==> src/rtl/load_store_pkg.sv <==
// Shared definitions for the load/store volume scheduler.
// Contents:
//   state_t      scheduler FSM state (IDLE, LOAD, STORE)
//   DEF_*        default parameter values for capacity, widths, requesters, burst quantum
package load_store_pkg;

    typedef enum logic [1:0] {
        IDLE  = 2'd0,
        LOAD  = 2'd1,
        STORE = 2'd2
    } state_t;

    localparam int unsigned DEF_N       = 10000;
    localparam int unsigned DEF_CBITS   = 14;
    localparam int unsigned DEF_NREQ    = 4;
    localparam int unsigned DEF_QUANTUM = 16;
    localparam int unsigned DEF_QBITS   = 5;

endpackage

==> src/rtl/rr_arbiter.sv <==
// Combinational round-robin picker.
// Ports:
//   elig    in   NREQ    per-requester eligibility
//   rr_ptr  in   PBITS   index searched first; the scan wraps upward mod NREQ
//   pick    out  NREQ    one-hot winner (all-zero when nothing is eligible)
//   found   out  1       some requester is eligible
module rr_arbiter #(
    parameter int unsigned NREQ  = 4,
    parameter int unsigned PBITS = $clog2(NREQ)
) (
    input  logic [NREQ-1:0]  elig,
    input  logic [PBITS-1:0] rr_ptr,
    output logic [NREQ-1:0]  pick,
    output logic             found
);

    logic [PBITS:0]   sum;
    logic [PBITS-1:0] idx;

    always_comb begin
        pick  = '0;
        found = 1'b0;
        sum   = '0;
        idx   = '0;
        for (int off = 0; off < NREQ; off++) begin
            // rr_ptr < NREQ, so one conditional subtract is enough for the wrap
            sum = {1'b0, rr_ptr} + (PBITS+1)'(off);
            if (sum >= (PBITS+1)'(NREQ)) begin
                sum = sum - (PBITS+1)'(NREQ);
            end
            idx = sum[PBITS-1:0];
            if (!found && elig[idx]) begin
                pick[idx] = 1'b1;
                found     = 1'b1;
            end
        end
    end

endmodule

==> src/rtl/load_store_sched.sv <==
// Round-robin scheduler sharing one bounded volume store (0..N units) among NREQ requesters.
// A granted requester moves one unit per cycle (load +1, store -1) for at most QUANTUM cycles.
// Ports:
//   clk    in   1      clock
//   rst    in   1      synchronous active-high reset
//   req    in   NREQ   per-requester request level
//   dir    in   NREQ   per-requester direction, 1 = load, 0 = store
//   gnt    out  NREQ   one-hot grant, all-zero when idle
//   vol    out  CBITS  current volume
//   full   out  1      vol == N
//   empty  out  1      vol == 0
//   busy   out  1      burst in progress
//   done   out  1      one-cycle pulse in the cycle after a burst ends
module load_store_sched
    import load_store_pkg::*;
#(
    parameter int unsigned N       = DEF_N,
    parameter int unsigned CBITS   = DEF_CBITS,
    parameter int unsigned NREQ    = DEF_NREQ,
    parameter int unsigned QUANTUM = DEF_QUANTUM,
    parameter int unsigned QBITS   = DEF_QBITS
) (
    input  logic             clk,
    input  logic             rst,
    input  logic [NREQ-1:0]  req,
    input  logic [NREQ-1:0]  dir,
    output logic [NREQ-1:0]  gnt,
    output logic [CBITS-1:0] vol,
    output logic             full,
    output logic             empty,
    output logic             busy,
    output logic             done
);

    localparam int unsigned      PBITS    = $clog2(NREQ);
    localparam logic [CBITS-1:0] VOL_MAX  = CBITS'(N);
    localparam logic [QBITS-1:0] CNT_MAX  = QBITS'(QUANTUM);
    localparam logic [PBITS-1:0] PTR_LAST = PBITS'(NREQ - 1);

    state_t           state_q, state_d;
    logic [NREQ-1:0]  gnt_q, gnt_d;
    logic [PBITS-1:0] gidx_q, gidx_d;
    logic [PBITS-1:0] rr_q, rr_d;
    logic [CBITS-1:0] vol_q, vol_d;
    logic [QBITS-1:0] cnt_q, cnt_d;
    logic             done_q, done_d;

    logic [NREQ-1:0]  elig;
    logic [NREQ-1:0]  pick;
    logic [PBITS-1:0] pick_idx;
    logic             found;
    logic             is_load;
    logic             hold;
    logic             end_burst;
    logic [CBITS-1:0] bound;

    assign full  = (vol_q == VOL_MAX);
    assign empty = (vol_q == '0);

    always_comb begin
        elig = '0;
        for (int i = 0; i < NREQ; i++) begin
            elig[i] = req[i] && (dir[i] ? !full : !empty);
        end
    end

    rr_arbiter #(
        .NREQ  (NREQ),
        .PBITS (PBITS)
    ) u_arb (
        .elig   (elig),
        .rr_ptr (rr_q),
        .pick   (pick),
        .found  (found)
    );

    always_comb begin
        pick_idx = '0;
        for (int i = 0; i < NREQ; i++) begin
            if (pick[i]) begin
                pick_idx = PBITS'(i);
            end
        end
    end

    always_comb begin
        state_d   = state_q;
        gnt_d     = gnt_q;
        gidx_d    = gidx_q;
        rr_d      = rr_q;
        vol_d     = vol_q;
        cnt_d     = cnt_q;
        done_d    = 1'b0;
        is_load   = (state_q == LOAD);
        bound     = is_load ? VOL_MAX : '0;
        hold      = 1'b0;
        end_burst = 1'b0;

        unique case (state_q)
            IDLE: begin
                if (found) begin
                    state_d = dir[pick_idx] ? LOAD : STORE;
                    gnt_d   = pick;
                    gidx_d  = pick_idx;
                    cnt_d   = '0;
                end
            end
            LOAD, STORE: begin
                // The bound term is unreachable for a legal grant; it keeps vol from
                // wrapping even if eligibility were ever stale.
                hold = req[gidx_q] && (dir[gidx_q] == is_load) && (vol_q != bound);
                if (hold) begin
                    vol_d     = is_load ? vol_q + 1'b1 : vol_q - 1'b1;
                    cnt_d     = cnt_q + 1'b1;
                    end_burst = (vol_d == bound) || (cnt_d == CNT_MAX);
                end else begin
                    end_burst = 1'b1;
                end
                if (end_burst) begin
                    state_d = IDLE;
                    gnt_d   = '0;
                    done_d  = 1'b1;
                    rr_d    = (gidx_q == PTR_LAST) ? '0 : gidx_q + 1'b1;
                end
            end
            default: begin
                state_d = IDLE;
                gnt_d   = '0;
            end
        endcase
    end

    always_ff @(posedge clk) begin
        if (rst) begin
            state_q <= IDLE;
            gnt_q   <= '0;
            gidx_q  <= '0;
            rr_q    <= '0;
            vol_q   <= '0;
            cnt_q   <= '0;
            done_q  <= 1'b0;
        end else begin
            state_q <= state_d;
            gnt_q   <= gnt_d;
            gidx_q  <= gidx_d;
            rr_q    <= rr_d;
            vol_q   <= vol_d;
            cnt_q   <= cnt_d;
            done_q  <= done_d;
        end
    end

    assign gnt  = gnt_q;
    assign vol  = vol_q;
    assign busy = (state_q != IDLE);
    assign done = done_q;

endmodule
==> config.mk <==
export PLATFORM = asap7
export DESIGN_NAME = load_store_sched
export DESIGN_NICKNAME = d
export VERILOG_FILES = /design/src/rtl/load_store_pkg.sv /design/src/rtl/rr_arbiter.sv /design/src/rtl/load_store_sched.sv
export SDC_FILE = /design/constraint.sdc
export NUM_CORES = 1
export LEC_CHECK = 0
export ABC_AREA = 1
export BUFFER_PORTS_ARGS = -buffer_cell BUFx2_ASAP7_75t_R
export CAP_MARGIN = 15
export CORE_MARGIN = 1
export CORE_UTILIZATION = 37
export CORNER = BC
export CTS_BUF_LIST = BUFx4_ASAP7_75t_R BUFx8_ASAP7_75t_R BUFx16f_ASAP7_75t_R
export DETAILED_ROUTE_END_ITERATION = 7
export MAX_ROUTING_LAYER = M5
export SYNTH_ARGS = -nofsm -noshare
export SYNTH_HDL_FRONTEND = slang
export SYNTH_SLANG_ARGS = --single-unit
==> constraint.sdc <==
# times in ps, capacitances in fF
create_clock -name clk -period 360 [get_ports clk]
set_input_delay 18 -clock clk [delete_from_list [all_inputs] [get_ports clk]]
set_output_delay 18 -clock clk [all_outputs]
set_load 0.5 [all_outputs]
==> flow_metrics.py, run 1 <==
metrics = {
    "outcome": {
        "run_status": "complete, no violations",
    },
    "timing": {
        "finalHoldViolations": 0,
        "maxSlewHeadroom_pct": 63.5,
        "final-max-slew-violation-count": 0,
        "timing.clock.skew_ps": 2.52,
        "maxClockFrequency_mhz": 2950,
        "finalSetupViolCount": 0,
        "totalNegativeSetupSlack_ps": 0,
        "rsz0062_at_grt": "false",
        "worst_tran_pin_value_ps": 117,
        "finalCritPeriodShare_pct": 94.1,
        "min_period_ps": 339,
        "min_setup_slack_post_route_ps": 21.2,
    },
    "yosys": {
        "yosys.area.top_type_share_pct": 18.5,
        "ys_seq_elements": 30,
        "synth_top_cells_by_area": "DFFHQNx1_ASAP7_75t_R (19%), XOR2x2_ASAP7_75t_R (8.2%), AOI21x1_ASAP7_75t_R (7.7%), OA21x2_ASAP7_75t_R (7.4%), NOR2x1_ASAP7_75t_R (7.2%)",
        "synthesis.area_per_instance_um2": 0.116,
        "seq_area_frac_synth_pct": 18.5,
        "async_reset_ff_share_pct": 0,
        "synth_cell_types": 35,
        "mappedNetlistNets": 417,
        "synthCells": 406,
        "postSynth.topFlopCell": "DFFHQNx1_ASAP7_75t_R",
        "post_synth_instance_area_um2": 47.2,
        "synth_largest_area_cell": "DFFHQNx1_ASAP7_75t_R",
        "yosys_warnings": 1,
    },
    "cells_and_area": {
        "final_core_utilization_pct": 41.9,
        "area_growth_pct": 10.4,
        "n_antenna_cell": 0,
        "post_route_cells_drive_above_1_share_pct": 36.4,
        "n_fill_cell": 646,
        "finish.net_count": 449,
        "layout.cells.non_filler": 521,
    },
    "floorplan": {
        "start_util_pct": 37.9,
        "core_um2": 124,
        "die_width_um": 13.3,
        "die_area_um2": 177,
        "core.rowCount": 41,
        "ioPinCount": 32,
        "chipHeight_um": 13.3,
    },
    "placed_design": {
        "post-place-cells": 512,
        "detailedPlacementHpwl_um": 785,
        "pre_cts_slack_ps": 19.8,
        "place_congestion": 0.636,
        "io_buffer_count": 31,
    },
    "routing": {
        "wl_per_cell_um": 1.79,
        "drtPass1Iterations": 4,
        "drtAntennaViolNets": 0,
        "route.detailed.vias_per_inst": 6.43,
        "routed-via-count": 3349,
        "dr.first_iter.drc_count": 67,
        "routed_wirelength_um": 935,
        "drc": 0,
    },
    "global_routing": {
        "track_usage_pct": 8.78,
        "grt_pass1_vias": 3187,
        "grt.overflow.total": 0,
        "grt_start_max_net_pins": 21,
        "grt_pass1_wl_um": 1540,
    },
    "cts": {
        "htree_num_levels": 2,
        "cts_made_buffers": 5,
        "hold_buffers": 1,
        "worstSkewPairLatency_ps": 42,
        "root_buffer": "BUFx4_ASAP7_75t_R",
        "numClockSinks": 30,
        "cts_buffer_depth": 2,
        "tritoncts": "built",
        "cts_resized": 0,
        "clk_pin_slew_ps": 16,
        "cts_post_setup_buffers_inserted": 0,
    },
    "setup_path": {
        "worst_setup_path_start_kind": "flip-flop",
        "worst_ep_arrival_time_ps": 373,
        "timing.critical_path.required_ps": 395,
        "crit_path_cell_trace": "NAND2x2 -> FAx1 -> INVx1 -> AND3x1 -> NOR2x1 -> OAI21x1 -> AO21x1 -> XOR2x2 -> NOR2x1 -> NAND3x1 -> OAI21x1 -> NOR2x2 -> NOR2x2 -> AND2x2 -> NOR2x2",
        "kind_of_end_point_of_the_critical_path": "flip-flop",
        "timing.critical_path.slowest_cell_delay_ps": 49,
        "setup.worst_path.class": "reg2reg",
        "critical_path.max_fanout": 19,
        "critical-path-top-cell-by-count": "NOR2x2_ASAP7_75t_R",
        "critPathSlowestCell": "DFFHQNx1_ASAP7_75t_R",
    },
    "flow_run": {
        "maxCapViolations": 0,
    },
    "hold_path": {
        "hold_crit_class": "in2reg",
    },
}
==> cell type report <==
| cell class | count | area, µm² | share of cell area [%] |
|---|---|---|---|
| inverter | 62 | 2.86 | 5.49 |
| clock inverter | 2 | 0.146 | 0.280 |
| sequential | 30 | 8.75 | 16.8 |
| timing repair buffer | 39 | 2.95 | 5.66 |
| tap | 82 | 2.39 | 4.59 |
| clock buffer | 6 | 0.685 | 1.32 |
| multi-input combinational | 300 | 34.3 | 65.9 |
==> cell usage after synthesis, types with 5 or more instances <==
cell type / instances
OAI21x1_ASAP7_75t_R: 29
NOR3x1_ASAP7_75t_R: 5
XOR2x2_ASAP7_75t_R: 24
NAND2x1_ASAP7_75t_R: 38
NAND3x1_ASAP7_75t_R: 11
DFFHQNx1_ASAP7_75t_R: 30
XNOR2x2_ASAP7_75t_R: 5
OA21x2_ASAP7_75t_R: 34
BUFx2_ASAP7_75t_R: 8
NOR2x2_ASAP7_75t_R: 12
INVx1_ASAP7_75t_R: 55
NOR2x1_ASAP7_75t_R: 39
NAND2x2_ASAP7_75t_R: 10
AOI21x1_ASAP7_75t_R: 31
AND2x2_ASAP7_75t_R: 14
AO21x1_ASAP7_75t_R: 23
==> worst paths after layout <==
path | slack (ps) | depth (start not counted) | end | startpoint
worst max-delay path | 21 | 15 | rr_q[0] | state_q[1]
worst min-delay path | 10 | 3 | cnt_q[4] | rst
worst max register to register | 21 | 15 | rr_q[0] | state_q[1]
worst min register to register | 44 | 1 | vol[1] | vol[1]
==> worst max-delay path, delay by kind of cell, from the launching register on <==
family / cells / cell delay (ps)
compound gates: 3 / 49
xor+xnor: 1 / 26
fa+ha+maj: 1 / 24
buf+inv: 1 / 16
flops: 1 / 49
simple gates: 9 / 162
==> kinds of logic (layout without fill, tap and decap cells) <==
| kind of cell | count (synthesis) | after routing | synth area share [%] |
|---|---|---|---|
| buffers and inverters | 76 | 109 | 8.78 |
| XOR/XNOR | 30 | 30 | 10.2 |
| AO/OA/AOI/OAI | 127 | 127 | 29.3 |
| adder cells (fa/ha/maj) | 1 | 1 | 0.433 |
| flip-flops | 30 | 30 | 18.5 |
| AND/OR/NAND/NOR | 142 | 142 | 32.8 |
==> routing by layer <==
| layer | wire length, µm | global-route usage, % |
|---|---|---|
| M6 | 0 | - |
| M5 | 18 | 1.51 |
| M2 | 413 | 16.0 |
| M4 | 39 | 1.32 |
| M7 | 0 | - |
| M3 | 463 | 13.8 |
==> state kept, by name, summed over array words and instances, names as in the netlist <==
register and flops:
cnt_q 5, done 1, gidx_q 2, gnt 4, rr_q 2, state_q 2, vol 14
==> layout by cell type, fill, tap and decap left out, drive strengths merged, types with 13 or more instances in the layout <==
cell type / count
NAND2: 48
AO21: 24
OAI21: 29
NAND3: 13
BUF: 45
DFFHQN: 30
AOI21: 31
AND2: 16
NOR2: 51
INV: 64
OA21: 34
XOR2: 25
==> stage by stage <==
step                      area, µm²  hold WS (ps)
after detailed placement       51.2          43.2
after floorplan                47.2          35.9
after CTS                      52.1          9.11
after global placement         51.2          42.7
after global routing           52.1          9.92
final                          52.1          10.1
Power of run 1 is not shown: default switching activity piles up to over one toggle a cycle in this logic, so the estimate is an artifact.
==> run 2, diff against run 1 <==
RECOVER_POWER = 100   (was not set)
clock period = 310 ps   (was 360 ps; I/O delays follow)
==> flow_metrics.py, run 2 (synthesis gave the netlist of run 1 again) <==
metrics = {
    "cells_and_area": {
        "n_antenna_cell": 0,
        "largest_reg_flops": 14,
        "seq_area_um2": 8.76,
        "area_growth_pct": 22.6,
        "layout.cells.most_common": "INVx1_ASAP7_75t_R",
        "multiInputGateArea_um2": 35.1,
        "n_fill_cell": 688,
        "finish.net_count": 501,
        "post_route_cells_drive_above_1_share_pct": 45.4,
        "layout.cells.most_common_list": "INVx1_ASAP7_75t_R (54), BUFx2_ASAP7_75t_R (43), BUFx3_ASAP7_75t_R (42)",
    },
    "setup_path": {
        "critPathSlowestCell": "DFFHQNx1_ASAP7_75t_R",
        "kind_of_end_point_of_the_critical_path": "flip-flop",
        "critical-path-top-cell-by-count": "NOR2x2_ASAP7_75t_R",
        "crit_path_cell_trace": "INVx2 -> NAND2x2 -> BUFx6f -> XOR2x2 -> AND3x1 -> NOR2x1 -> OAI21x1 -> AO21x1 -> XOR2x2 -> NOR2x1 -> NAND3x1 -> OAI21x1 -> NOR2x2 -> NOR2x2 -> AND2x4 -> NOR2x2",
        "critical_path.max_fanout": 8,
        "timing.critical_path.slowest_cell_delay_ps": 43,
        "setup.worst_path.class": "reg2reg",
        "critPathBufInv": 2,
        "worst_ep_arrival_time_ps": 343,
        "worstRegToRegCells": 16,
        "timing.critical_path.required_ps": 344,
        "path_delay_family": "simple AND/OR/NAND/NOR gates",
        "cp.depth": 16,
        "worst_setup_path_start_kind": "flip-flop",
    },
    "floorplan": {
        "core.rowCount": 41,
        "start_util_pct": 37.9,
        "core_um2": 124,
        "die_width_um": 13.3,
        "ioPinCount": 32,
        "die_area_um2": 177,
        "chipHeight_um": 13.3,
    },
    "timing": {
        "maxClockFrequency_mhz": 3230,
        "maxSlewHeadroom_pct": 63.7,
        "min_setup_slack_post_route_ps": 0.860,
        "timing.clock.skew_ps": 3.26,
        "min_period_ps": 309,
        "finalCritPeriodShare_pct": 99.7,
        "final-max-slew-violation-count": 0,
        "finalHoldViolations": 0,
        "finalSetupViolCount": 0,
        "worst_tran_pin_value_ps": 116,
        "rsz0062_at_grt": "true",
    },
    "routing": {
        "wire_length_on_m4_um": 52,
        "dr.first_iter.drc_count": 54,
        "top_layer": "M5",
        "route.detailed.vias_per_inst": 6.15,
        "drtAntennaViolNets": 0,
        "routed-via-count": 3522,
        "routed_wirelength_um": 1010,
        "drtPass1Iterations": 4,
        "drc": 0,
        "wirelength_m2_um": 428,
        "dr_wl_m3_um": 507,
        "wl_per_cell_um": 1.76,
    },
    "placed_design": {
        "place_congestion": 0.641,
        "detailedPlacementHpwl_um": 842,
        "io_buffer_count": 31,
        "pre_cts_slack_ps": -3.20,
    },
    "cts": {
        "cts_made_buffers": 5,
        "clk_pin_slew_ps": 17,
        "numClockSinks": 30,
        "htree_num_levels": 2,
        "cts_buffer_depth": 2,
        "worstSkewPairLatency_ps": 42,
        "root_buffer": "BUFx4_ASAP7_75t_R",
        "tritoncts": "built",
    },
    "global_routing": {
        "grt_pass1_wl_um": 1620,
        "track_usage_pct": 9.32,
        "grt_start_max_net_pins": 21,
        "grt.overflow.total": 0,
        "grt_pass1_vias": 3361,
    },
    "hold_path": {
        "hold-path-cell-count": 3,
        "hold_crit_class": "in2reg",
    },
    "flow_run": {
        "maxCapViolations": 0,
    },
    "outcome": {
        "run_status": "complete, no violations",
    },
}
==> run 2: cell types whose count changed in the layout (fill, tap and decap cells not counted), moves of 5 or more <==
| cell | delta |
|---|---|
| BUFx3_ASAP7_75t_R | +35 |
| NAND2x1_ASAP7_75t_R | -5 |
| BUFx6f_ASAP7_75t_R | +6 |
| BUFx2_ASAP7_75t_R | +11 |
| NAND2x2_ASAP7_75t_R | +5 |
==> run 2: worst min-delay path, cell delays in order <==
cell                 delay [ps]
BUFx2_ASAP7_75t_R            10
BUFx2_ASAP7_75t_R            25
AOI21x1_ASAP7_75t_R           9
==> run 2: final timing paths <==
check | end | slack (ps) | from
worst max-delay path | rr_q[1] | 0.9 | state_q[0]
worst min-delay path | cnt_q[4] | 7 | rst
worst max register to register | rr_q[1] | 0.9 | state_q[0]
worst min register to register | gnt[0] | 44 | gnt[0]
==> run 2: cell type report <==
| cell class | count | share of cell area [%] |
|---|---|---|
| timing repair buffer | 91 | 13.3 |
| multi-input combinational | 300 | 60.6 |
| clock buffer | 7 | 1.74 |
| inverter | 62 | 4.96 |
| sequential | 30 | 15.1 |
| clock inverter | 1 | 0.101 |
| tap | 82 | 4.13 |
==> run 2: metal layers <==
layer,up-vias,GRT usage [%]
M3,136,14.9
M7,-,-
M2,1890,16.9
M6,0,-
M1,1473,-
M4,23,1.25
M5,0,1.53
==> run 2: per-stage QoR <==
stage	cells	TNS (ps)	util [%]	instance area (µm²)	hold slack [ps]
floorplan	406	0	-	47.2	33.4
global placement	547	-4.22	43.9	54.6	41.2
detailed placement	547	-9.47	43.9	54.6	41.7
CTS	559	0	45.3	56.3	6.73
global route	573	-30.0	46.5	57.9	7.00
finish	573	0	46.5	57.9	6.88
==> run 2: repair_timing <==
| item | in CTS | in global routing |
|---|---|---|
| pin swaps | 2 | 37 |
| setup buffers | 3 | 14 |
| setup endpoints to repair | 2 | 9 |
| hold endpoints to repair | 7 | 0 |
| hold buffers | 1 | 0 |
| gates resized for setup | 4 | 11 |
Power of run 2 is left out for the same reason.
==> run 3, diff against run 2 <==
BUFFER_PORTS_ARGS = not set   (was -buffer_cell BUFx2_ASAP7_75t_R)
DONT_BUFFER_PORTS = 1   (was not set)
clock period = 270 ps   (was 310 ps; I/O delays follow)
==> flow_metrics.py, run 3 (synthesis gave the netlist of run 1 again) <==
metrics = {
    "global_routing": {
        "grt_pass1_wl_um": 1710,
        "grt.busiest_layer": "M2",
        "gr-usage-m2_pct": 17.3,
        "track_usage_pct": 9.68,
        "grt.overflow.total": 0,
        "global_route.usage.m3_pct": 15.3,
        "grt_pass1_vias": 3596,
        "grt_start_max_net_pins": 21,
        "use_m4_pct": 1.77,
    },
    "hold_path": {
        "hold_crit_class": "in2reg",
    },
    "cts": {
        "htree_num_levels": 2,
        "numClockSinks": 30,
        "cts_made_buffers": 5,
        "clk_pin_slew_ps": 15,
        "cts_buffer_depth": 2,
        "root_buffer": "BUFx4_ASAP7_75t_R",
        "worstSkewPairLatency_ps": 41,
        "tritoncts": "built",
    },
    "timing": {
        "maxSlewHeadroom_pct": 62.7,
        "timing.hold.ws_ps": -34.1,
        "rsz0062_at_grt": "true",
        "finalCritPeriodShare_pct": 113,
        "finalSetupViolCount": 30,
        "min_setup_slack_post_route_ps": -35.2,
        "final-max-slew-violation-count": 0,
        "min_period_ps": 305,
        "worst_tran_pin_value_ps": 119,
        "timing.clock.skew_ps": 2.63,
        "finalHoldViolations": 10,
        "maxClockFrequency_mhz": 3280,
    },
    "routing": {
        "drc": 0,
        "route.detailed.vias_per_inst": 5.99,
        "dr.first_iter.drc_count": 30,
        "wl_per_cell_um": 1.72,
        "drtAntennaViolNets": 0,
        "drtPass1Iterations": 3,
        "routed-via-count": 3690,
        "routed_wirelength_um": 1060,
    },
    "outcome": {
        "run_status": "complete, but fails checks",
        "failed_checks": "negative hold slack, negative setup slack",
    },
    "cells_and_area": {
        "area_growth_pct": 33.3,
        "finish.net_count": 544,
        "layout.cells.most_common": "BUFx3_ASAP7_75t_R",
        "layout.cells.most_common_list": "BUFx3_ASAP7_75t_R (113), INVx1_ASAP7_75t_R (52), NOR2x1_ASAP7_75t_R (36)",
        "largest_reg_flops": 14,
        "multiInputGateArea_um2": 35.3,
        "post_route_cells_drive_above_1_share_pct": 50.6,
        "n_fill_cell": 663,
        "n_antenna_cell": 0,
        "seq_area_um2": 8.78,
    },
    "placed_design": {
        "detailedPlacementHpwl_um": 870,
        "io_buffer_count": 0,
        "place_congestion": 0.610,
    },
    "floorplan": {
        "start_util_pct": 37.9,
        "die_area_um2": 177,
        "core.rowCount": 41,
        "ioPinCount": 32,
        "chipHeight_um": 13.3,
        "die_width_um": 13.3,
        "core_um2": 124,
    },
    "setup_path": {
        "worst_ep_arrival_time_ps": 338,
        "kind_of_end_point_of_the_critical_path": "flip-flop",
        "setup.worst_path.class": "reg2reg",
        "worst_setup_path_start_kind": "flip-flop",
        "timing.critical_path.required_ps": 303,
        "critical_path.max_fanout": 5,
    },
    "flow_run": {
        "maxCapViolations": 0,
    },
}
[run 3: cell count changes in the layout (fill, tap and decap cells not counted), moves of 2 or more]
cell                 before  now
BUFx3_ASAP7_75t_R        42  113
INVx1_ASAP7_75t_R        54   52
AND2x4_ASAP7_75t_R        4    7
INVx4_ASAP7_75t_R         0    2
NAND2x1_ASAP7_75t_R      33   35
BUFx2_ASAP7_75t_R        43    9
BUFx8_ASAP7_75t_R         1    3
BUFx6f_ASAP7_75t_R        6   11
AND2x2_ASAP7_75t_R       12    9
NAND2x2_ASAP7_75t_R      15   13
[run 3: critical path, cell delays in order, from the launching register on]
cell                  delay (ps)
DFFHQNx1_ASAP7_75t_R          54
NAND2x2_ASAP7_75t_R           18
NOR2x2_ASAP7_75t_R            13
NAND2x2_ASAP7_75t_R           11
NOR2x2_ASAP7_75t_R            11
BUFx6f_ASAP7_75t_R            15
AOI21x1_ASAP7_75t_R           10
AOI21x1_ASAP7_75t_R           13
OAI21x1_ASAP7_75t_R           15
NAND2x2_ASAP7_75t_R           17
NAND3x2_ASAP7_75t_R           21
NOR3x1_ASAP7_75t_R            19
NOR2x2_ASAP7_75t_R            18
NAND2x2_ASAP7_75t_R           11
AND2x2_ASAP7_75t_R            18
NOR2x1_ASAP7_75t_R             9
OAI21x1_ASAP7_75t_R            9
AOI21x1_ASAP7_75t_R            9
[run 3: worst paths after layout]
check	startpoint	slack (ps)	cells past startpoint	to
setup reg to reg	vol[8]	-35	17	state_q[0]
hold reg to reg	gnt[3]	45	3	gnt[3]
setup / recovery	vol[8]	-35	17	state_q[0]
hold / removal	rst	-34	1	cnt_q[4]
[run 3: final cells by class]
class / count / share of cell area (%)
sequential: 30 / 14.0
clock buffer: 8 / 1.65
multi-input combinational: 300 / 56.2
tap: 82 / 3.80
timing repair buffer: 134 / 19.7
inverter: 62 / 4.68
[run 3: repair_timing]
action	CTS	global route
setup buffers	12	17
endpoints found under the setup margin	30	30
gates resized for setup	19	9
pin swaps	24	46
gates cloned	0	0
endpoints found under the hold margin	10	10
[run 3: metal layers]
| layer | vias to the layer above | wire, µm |
|---|---|---|
| M2 | 1990 | 437 |
| M1 | 1557 | - |
| M4 | 24 | 67 |
| M3 | 119 | 524 |
| M5 | 0 | 27 |
| M6 | 0 | 0 |
| M7 | - | 0 |
[run 3: metrics by stage]
stage               utilization [%]  area (µm²)  cells  worst slack [ps]  TNS (ps)
detailed placement             46.8        58.2    579             -44.1      -770
global route                   50.6        62.9    616             -46.2      -785
finish                         50.6        62.9    616             -35.2      -501
floorplan                         -        47.6    406             -35.2      -326
CTS                            49.1        61.1    599             -37.4      -480
global placement               46.8        58.2    579             -43.4      -734
Power of run 3 is left out for the same reason.
